`src/rtl/multi_channel_debouncer.sv`:
```
// Multi-channel synchroniser + shared prescaler + unanimous-vote filter; debounced/sample_tick registered.
// Optional edge pulses (rise/fall) when DEBOUNCE_EDGE_EN is defined; enable=0 freezes filter and prescaler only.
module multi_channel_debouncer #(
    parameter int CHANNELS     = 2,
    parameter int SYNC_STAGES  = 2,
    parameter int FILTER_WIDTH = 3,
    parameter int SAMPLE_DIV   = 1,
    parameter bit RESET_LEVEL  = 1'b1
) (
    input  logic                control_clock,
    input  logic                reset,
    input  logic                enable,
    input  logic [CHANNELS-1:0] raw_in,
    output logic [CHANNELS-1:0] debounced,
    output logic                sample_tick
`ifdef DEBOUNCE_EDGE_EN
    ,
    output logic [CHANNELS-1:0] rise,
    output logic [CHANNELS-1:0] fall
`endif
);

    localparam int CNT_W = (SAMPLE_DIV > 1) ? $clog2(SAMPLE_DIV) : 1;
    localparam logic [CNT_W-1:0] CNT_LAST = CNT_W'(SAMPLE_DIV - 1);

    logic [CHANNELS-1:0][SYNC_STAGES-1:0]  sync_q, sync_d;
    logic [CHANNELS-1:0][FILTER_WIDTH-1:0] hist_q, hist_d;
    logic [CHANNELS-1:0]                   debounced_q, debounced_d;
    logic [CNT_W-1:0]                      cnt_q, cnt_d;
    logic                                  tick;
    logic                                  sample_tick_q, sample_tick_d;

    always_comb begin
        tick          = enable && (cnt_q == CNT_LAST);
        sample_tick_d = tick;
        cnt_d         = cnt_q;
        if (enable) begin
            cnt_d = tick ? '0 : cnt_q + CNT_W'(1);
        end
        for (int i = 0; i < CHANNELS; i++) begin
            sync_d[i] = {sync_q[i][SYNC_STAGES-2:0], raw_in[i]};
            hist_d[i] = tick ? {hist_q[i][FILTER_WIDTH-2:0], sync_q[i][SYNC_STAGES-1]}
                             : hist_q[i];
            // Only a unanimous history may move the output; mixed history holds.
            debounced_d[i] = debounced_q[i];
            if (&hist_q[i]) begin
                debounced_d[i] = 1'b1;
            end else if (~|hist_q[i]) begin
                debounced_d[i] = 1'b0;
            end
        end
    end

    always_ff @(posedge control_clock or posedge reset) begin
        if (reset) begin
            sync_q        <= {(CHANNELS*SYNC_STAGES){RESET_LEVEL}};
            hist_q        <= {(CHANNELS*FILTER_WIDTH){RESET_LEVEL}};
            debounced_q   <= {CHANNELS{RESET_LEVEL}};
            cnt_q         <= '0;
            sample_tick_q <= 1'b0;
        end else begin
            sync_q        <= sync_d;
            hist_q        <= hist_d;
            debounced_q   <= debounced_d;
            cnt_q         <= cnt_d;
            sample_tick_q <= sample_tick_d;
        end
    end

    assign debounced   = debounced_q;
    assign sample_tick = sample_tick_q;

`ifdef DEBOUNCE_EDGE_EN
    logic [CHANNELS-1:0] rise_q, rise_d, fall_q, fall_d;

    // History resets to the same level as the output, so release never fakes an edge.
    always_comb begin
        rise_d = debounced_d & ~debounced_q;
        fall_d = ~debounced_d & debounced_q;
    end

    always_ff @(posedge control_clock or posedge reset) begin
        if (reset) begin
            rise_q <= '0;
            fall_q <= '0;
        end else begin
            rise_q <= rise_d;
            fall_q <= fall_d;
        end
    end

    assign rise = rise_q;
    assign fall = fall_q;
`endif

endmodule

```
`config.mk`:
```
export PLATFORM = asap7
export DESIGN_NAME = multi_channel_debouncer
export DESIGN_NICKNAME = d
export VERILOG_FILES = /design/src/rtl/multi_channel_debouncer.sv
export SDC_FILE = /design/constraint.sdc
export NUM_CORES = 1
export LEC_CHECK = 0
export ABC_AREA = 0
export BUFFER_PORTS_ARGS = -buffer_cell BUFx2_ASAP7_75t_R
export CORE_MARGIN = 1.2
export CORE_UTILIZATION = 46
export CORNER = BC
export CTS_BUF_LIST = BUFx8_ASAP7_75t_R
export CTS_CLUSTER_DIAMETER = 10
export DETAILED_ROUTE_END_ITERATION = 10
export PLACE_DENSITY = 0.67
export SLEW_MARGIN = 20
export SYNTH_ARGS = -nofsm -noshare
export SYNTH_HDL_FRONTEND = slang
export SYNTH_SLANG_ARGS = --single-unit
export TNS_END_PERCENT = 10
```
`constraint.sdc`:
```
# times in ps, capacitances in fF
create_clock -name control_clock -period 220 [get_ports control_clock]
set_clock_uncertainty 15 [all_clocks]
set_input_delay 44 -clock control_clock [delete_from_list [all_inputs] [get_ports control_clock]]
set_output_delay 44 -clock control_clock [all_outputs]
set_load 5 [all_outputs]
```
==> results of run 1 <==
## cell usage in the layout (no fill, tap or decap)
cell type                instances
AND3x1_ASAP7_75t_R               6
AO21x1_ASAP7_75t_R               2
AOI21x1_ASAP7_75t_R              8
BUFx2_ASAP7_75t_R                9
BUFx8_ASAP7_75t_R                4
DFFASRHQNx1_ASAP7_75t_R         14
INVx1_ASAP7_75t_R                6
INVx2_ASAP7_75t_R                1
NAND2x2_ASAP7_75t_R              1
NOR2x1_ASAP7_75t_R               1
OA21x2_ASAP7_75t_R               2
TIEHIx1_ASAP7_75t_R             14
## worst max-delay path: stages (launching register included)
cell and delay (ps):
DFFASRHQNx1_ASAP7_75t_R 45, INVx1_ASAP7_75t_R 9, BUFx2_ASAP7_75t_R 20
## metal layers
metal	vias to the layer above	routed length (µm)	track usage, %
M2	244	41	6.95
M1	173	-	-
M5	0	3	2.44
M3	22	52	6.74
M7	-	0	0
M6	0	0	0
M4	6	10	2.08
## per-stage QoR
| step | hold slack, ps | instance area (µm²) | utilization (%) |
|---|---|---|---|
| CTS | 6.94 | 10.5 | 67.6 |
| floorplan | 15.8 | 8.60 | - |
| global route | 6.95 | 10.5 | 67.6 |
| detailed placement | 16.6 | 9.64 | 62.1 |
| finish | 6.93 | 10.5 | 67.6 |
| global placement | 17.4 | 9.64 | 62.1 |
## timing repair
item | 4_1_cts | 5_1_grt
endpoints found under the hold margin | 2 | 0
hold buffers | 2 | 0
resized for setup | 0 | 0
## cell families after synthesis
logic type	Yosys count	share of synthesized area (%)
AO/OA/AOI/OAI	12	16.3
buffers and inverters	9	7.62
flip-flops	14	66.1
other	1	0.544
AND/OR/NAND/NOR	8	9.44
## sequential cells by signal (all words and copies together) (netlist names)
register     count
debounced        2
sync_q           2
hist_q           6
cnt_q            1
sample_tick      1
sync_d           2
## power by group through the flow
stage	Combinational, W	Clock [W]	Sequential [W]
finish	0.0000439	0.000115	0.000106
global route	0.0000465	0.000118	0.000106
CTS	0.0000442	0.000116	0.000106
detailed placement	0.0000433	0	0.000107
global placement	0.0000430	0	0.000107
floorplan	0.0000355	0	0.000106
## cell type report
| type | count | area (µm²) |
|---|---|---|
| Sequential cell | 14 | 5.31 |
| Timing Repair Buffer | 9 | 0.656 |
| Multi-Input combinational cell | 20 | 2.07 |
| Tap cell | 28 | 0.816 |
| Fill cell | 74 | 5.03 |
| Inverter | 7 | 0.321 |
| Clock buffer | 4 | 0.700 |
| Tie cell | 14 | 0.612 |
## how the worst min path moves through the flow
stage                          from        end  slack (ps)  cells past startpoint
after floorplan           sync_d[1]  sync_q[1]          16                      1
after global placement    sync_d[3]  sync_q[3]          17                      1
after detailed placement  sync_d[1]  sync_q[1]          17                      1
after CTS                 raw_in[0]  sync_d[1]           7                      2
after global routing      raw_in[0]  sync_d[1]           7                      2
final                     raw_in[0]  sync_d[1]           7                      2
==> results.md, run 1 <==
Outcome:
- The run finished with clean final reports.

Clock network:
- CTS built an H-tree with a depth of 1.
- The clock sink count is 14.
- At the later pin of the worst-skew pair, clock insertion delay measures 33 ps.
- CTS placed an instance of BUFx8_ASAP7_75t_R at the clock tree root.
- Buffers inserted during clock tree synthesis total 3.
- Clock-pin slew was measured on the worst setup and hold paths at 10 ps.
- The number of buffers inserted to repair setup after CTS is 0.
- The TritonCTS clock tree is done.
- The worst-case clock buffer depth is 2.

Synthesis:
- For this run, the leading register cell type out of synthesis is DFFASRHQNx1_ASAP7_75t_R.
- For this run, the number of Yosys warnings is 1.
- The average instance area after synthesis is 0.183 µm².
- The netlist uses 11 different library cells.
- The sequential cell area fraction in the yosys report is 66.1%.
- By area the synthesized netlist is led by DFFASRHQNx1_ASAP7_75t_R, AOI21x1_ASAP7_75t_R, AND3x1_ASAP7_75t_R.
- The register bit count reported by yosys is 14.
- The fraction of synthesis flops using an asynchronous set or reset pin is 100%.
- After synthesis, the most frequently instantiated cells are DFFASRHQNx1_ASAP7_75t_R, AOI21x1_ASAP7_75t_R, AND3x1_ASAP7_75t_R, INVx1_ASAP7_75t_R.
- The fraction of post-synthesis cell area in the top cell type by area is 66.1%.
- The leading area contributor after synthesis is DFFASRHQNx1_ASAP7_75t_R.
- The cell count after synthesis is 44.
- The mapped netlist covers 8.03 µm².
- The leading cell type by number of instances after synthesis is DFFASRHQNx1_ASAP7_75t_R.

Power and ir drop:
- The maximum vdd drop is 5.08 mV.
- Per report_power, the sequential group accounts for 39.9% of the total.
- The total net switching power is 0.0000685 W.
- The design draws 0.000264 W.
- The internal power of the cells totals 0.000196 W.
- Combinational logic is responsible for 16.6% of the overall power.
- The switching fraction of total power is 25.9%.
- The clock network is responsible for 43.5% of the overall power.
- In this run the static leakage power is 4.41 nW.
- In this run the power density over the cells is 25200 mW/mm².

STA:
- The final setup violation count is 0.
- The routed design could run at a clock period as short as 166 ps.
- For the pin with the worst max-slew slack, the measured transition is 110 ps.
- The headroom to the max-slew limit is 65.7%.
- The minimum setup slack in the final design is 54.4 ps.
- The maximum frequency from static timing analysis is 6040 MHz.
- After layout, the worst path uses 75.3% of the clock period.
- The total count of max-transition violations in the final report was 0.
- For the final routed database, the setup TNS stands at 0 ps.
- The number of hold violations in the final report is 0.
- Setup repair after global routing left no endpoint under its margin.

Worst setup path:
- Data on the critical path is required at its endpoint by 161 ps.
- The endpoint identified for the worst register-to-register timing path is hist_q[1].
- The launch instance of the worst register-to-register path is cnt_q.
- The setup check on the worst reg-to-reg path leaves a slack of 89 ps.
- The peak fanout along the critical path is 3.
- The worst register-to-register path has a depth of 2.
- The setup path with the least slack is of type flop to output pin.
- In this run the worst setup path terminates at debounced[1].
- STA classifies the critical path endpoint as an output pin.
- The worst setup path startpoint is debounced[1].
- The data arrival time at the worst-slack endpoint is 107 ps.
- STA classifies the critical path startpoint as a flop.

Routing:
- Dividing the detail-routed wire length by the instance count gives 1.11 µm.
- The count of routing violations after the opening detailed-route iteration is 5.
- The post-detailed-route DRC marker count is 0.
- The remaining antenna violation count after routing is 0.
- Before antenna repair, the detailed router went through 2 iterations.
- The final routed wirelength across all metal layers is 107 µm.
- The via density per instance is 4.64.
- For this block, the via count after detailed routing is 445.

Die:
- In this run the count of I/O pins placed on the die edge is 8.
- The area inside the core boundary is 15.5 µm².
- The initial utilization of the core area, before any placement, comes to 51.8%.
- The die is 6.58 µm wide.
- The cell row count is 14.
- The vertical extent of the die is 6.58 µm.
- The overall die area is 43.3 µm².

Placement:
- The placer's final routability congestion estimate is 0.501.
- The pre-CTS setup slack is 89.1 ps.
- The number of placed instances with taps included is 90.
- The total of buffers placed on input and output ports is 7.
- The half-perimeter wire length after detailed placement is 77.8 µm.

Worst hold path:
- The worst hold path belongs to the class input port to flop.

Cells and area:
- The fraction of layout cells with a size suffix above 1 is 25.0%.
- Excluding fillers, the count of instances in the completed layout stands at 96.
- The layout overhead on the synthesized area is 30.5%.
- In the final design database the tool counted 74 nets.
- The antenna diode count is 0.

Global route:
- Entering global routing, the biggest net connects 15 pins.
- Global routing finished with a remaining overflow of 0.
- The first global-routing pass estimated 189 µm of wire.
- The number of global-route vias before repair came to 442.
- The aggregate global-route resource usage is 3.67%.

Job:
- The number of violations of the max-capacitance limit is 0.
Note: power is estimated with default switching activity, not from simulation.
==> inputs of run 2 (changes only) <==
- clock period: 220 -> 170 ps (I/O delays scaled with it)
==> results.md, run 2 (synthesis gave the netlist of run 1 again) <==
Placement:
- The half-perimeter wire length after detailed placement is 72.2 µm (was 77.8 µm).
- The post-detailed-placement cell area was 9.72 µm² (was 9.64 µm²).
- The pre-CTS setup slack was 43.2 ps (was 89.1 ps).
- The number of placed instances with taps included is 91 (was 90).
- The total of buffers placed on input and output ports is 7 (unchanged).
- The placer's final routability congestion estimate came to 0.488 (was 0.501).

STA:
- The headroom to the max-slew limit is 82.3% (was 65.7%).
- The maximum frequency from static timing analysis is 6430 MHz.
- The final worst hold slack is 2.72 ps (was 6.93 ps).
- The setup TNS is 0 ps (unchanged).
- The minimum setup slack in the final design is 14.5 ps (was 54.4 ps).
- The pin slew with the least headroom to its limit is 56.5 ps (was 110 ps).
- The number of hold violations in the final report is 0 (unchanged).
- The total count of max-transition violations in the final report is 0 (unchanged).
- The routed design could run at a clock period as short as 155 ps.
- The period utilization is 91.5%.
- Unrepaired setup endpoints after global routing: false (unchanged).
- The final setup violation count is 0 (unchanged).

Routing:
- The total vias in the final route was 449 (was 445).
- The via density per instance is 4.58 (was 4.64).
- The final routed wirelength across all metal layers is 97 µm (was 107 µm).
- The total iterations of the first detailed-routing run was 3 (was 2).
- The post-detailed-route DRC marker count is 0 (unchanged).
- The per-cell routed wire length was 0.990 µm (was 1.11 µm).
- The remaining antenna violation count after routing is 0 (unchanged).
- The count of routing violations after the opening detailed-route iteration is 5 (unchanged).

Global route:
- The total congestion overflow after global routing is 0 (unchanged).
- The first-pass GRT wire length came to 179 µm (was 189 µm).
- The number of global-route vias before repair is 435 (was 442).
- The maximum number of pins on one net before global-route repair is 15 (unchanged).
- The aggregate global-route resource usage came to 3.39% (was 3.67%).

Power and ir drop:
- The maximum vdd drop is 8.84 mV (was 5.08 mV).
- The leakage power figure was 4.41 nW (unchanged).
- The sequential fraction of design power is 43.6% (was 39.9%).
- The share of total power in combinational logic is 18.5% (was 16.6%).
- The total net switching power was 0.0000849 W (was 0.0000685 W).
- The power per unit of standard cell area was 29700 mW/mm² (was 25200 mW/mm²).
- The internal power contribution is 0.000229 W (was 0.000196 W).
- The share of total power in the clock network is 37.9% (was 43.5%).
- The switching fraction of total power is 27.1% (was 25.9%).

Clock network:
- The clock latency on the worst-skew pair is 32 ps (was 33 ps).
- The number of buffers inserted to repair setup after CTS was 0 (unchanged).
- The number of buffers created by CTS came to 3 (unchanged).
- The CTS root buffer is BUFx8_ASAP7_75t_R (unchanged).
- The H-tree level count is 1 (unchanged).
- The clock slew at the register clock pins of the worst setup and hold paths is 9 ps (was 10 ps).
- The post-cts resize count is 0 (unchanged).
- The clock sink count is 14 (unchanged).
- The worst-case clock buffer depth is 2 (unchanged).
- The TritonCTS clock tree is done (unchanged).

Worst setup path:
- The critical path endpoint category was an output pin (unchanged).
- The peak per-stage delay on the critical path was 45 ps (about the same).
- The sort of element at the start of the critical path was a flop (unchanged).
- The type of the setup path with the least slack is flop to output pin (unchanged).
- The critical path data required time is 121 ps (was 161 ps).
- The master of the slowest instance on the critical path is DFFASRHQNx1_ASAP7_75t_R (unchanged).
- Sequence of cells on the critical path: INVx1, BUFx2 (unchanged).
- The peak fanout along the critical path was 3 (unchanged).
- The data arrival time at the worst-slack endpoint was 106 ps (was 107 ps).

Cells and area:
- The net total in the final layout is 77 (was 74).
- The layout overhead on the synthesized area is 31.2% (was 30.5%).
- The number of standard cells in the layout, taps in and fillers out is 98 (was 96).
- The antenna diode count is 0 (unchanged).
- The number of fill cells was 89 (was 74).
- Commonest cells after routing, fill and taps aside: DFFASRHQNx1_ASAP7_75t_R, TIEHIx1_ASAP7_75t_R, BUFx2_ASAP7_75t_R (unchanged).
- The flip-flop count of the largest register after layout is 6 (unchanged).
- The register containing the most flip-flops in the final layout is hist_q (unchanged).
- The post-route standard cell area excluding fillers was 10.5 µm² (about the same).
- The area taken by flip-flops and latches is 5.31 µm² (unchanged).
- The fraction of layout cells with a size suffix above 1 is 27.1% (was 25.0%).
- The area taken by multi-input logic gates is 2.07 µm² (unchanged).

Die:
- The top-level port count is 8 (unchanged).
- The starting utilization of the core area came to 51.8% (unchanged).
- The vertical extent of the die is 6.58 µm (unchanged).
- The area inside the core boundary came to 15.5 µm² (unchanged).
- The cell row count was 14 (unchanged).
- The overall die area is 43.3 µm² (unchanged).
- The x dimension of the die is 6.58 µm (unchanged).

Job:
- The number of violations of the max-capacitance limit came to 0 (unchanged).

Worst hold path:
- The worst min-delay path class is input port to asynchronous set/reset pin (was input port to flop).

Outcome:
- Outcome: finished, final reports clean (unchanged).
[run 2: area by class of cell]
type | count | share of cell area, %
Clock buffer | 3 | 4.98
Inverter | 7 | 3.04
Multi-Input combinational cell | 20 | 19.6
Sequential cell | 14 | 50.3
Tap cell | 28 | 7.75
Tie cell | 14 | 5.81
Timing Repair Buffer | 12 | 8.44
[run 2: per-stage QoR]
step	util, %	power [W]
2_1_floorplan	-	0.000183
3_3_place_gp	62.7	0.000195
3_5_place_dp	62.7	0.000195
4_1_cts	68.0	0.000316
5_1_grt	68.0	0.000323
6_report	68.0	0.000314
[run 2: worst max-delay path: cells and delay by family, from the launching register on]
kind     cells  cell delay (ps)
flops        1               45
buf+inv      2               28
[run 2: metal layers]
layer | part of all wire [%] | track usage (%) | wire, µm | up-vias
M1 | - | - | - | 178
M2 | 42 | 7.10 | 41 | 250
M3 | 42 | 5.47 | 41 | 16
M4 | 11 | 2.57 | 11 | 5
M5 | 3.1 | 1.83 | 3 | 0
M6 | 0 | 0 | 0 | 0
M7 | 0 | 0 | 0 | -
[run 2: timing repair]
action / in CTS / in global routing
hold buffers: 4 / 0
setup endpoints to repair: 0 / 0
endpoints found under the hold margin: 2 / 0
[run 2: power groups by stage]
stage,clock network (W),registers [W],logic [W]
final,0.000119,0.000137,0.0000581
after global routing,0.000124,0.000138,0.0000613
after CTS,0.000120,0.000137,0.0000585
after detailed placement,0,0.000139,0.0000565
after global placement,0,0.000138,0.0000562
after floorplan,0,0.000137,0.0000460
[run 2: final timing paths]
path	from	cells after the start	endpoint	slack [ps]
max reg2reg	cnt_q	2	hist_q[2]	42
max in group asynchronous	reset	3	sync_d[1]	108
max	debounced[1]	2	debounced[1]	15
min in group control_clock	enable	2	cnt_q	4
min	reset	3	cnt_q	3
min reg2reg	sync_d[1]	1	sync_q[1]	17
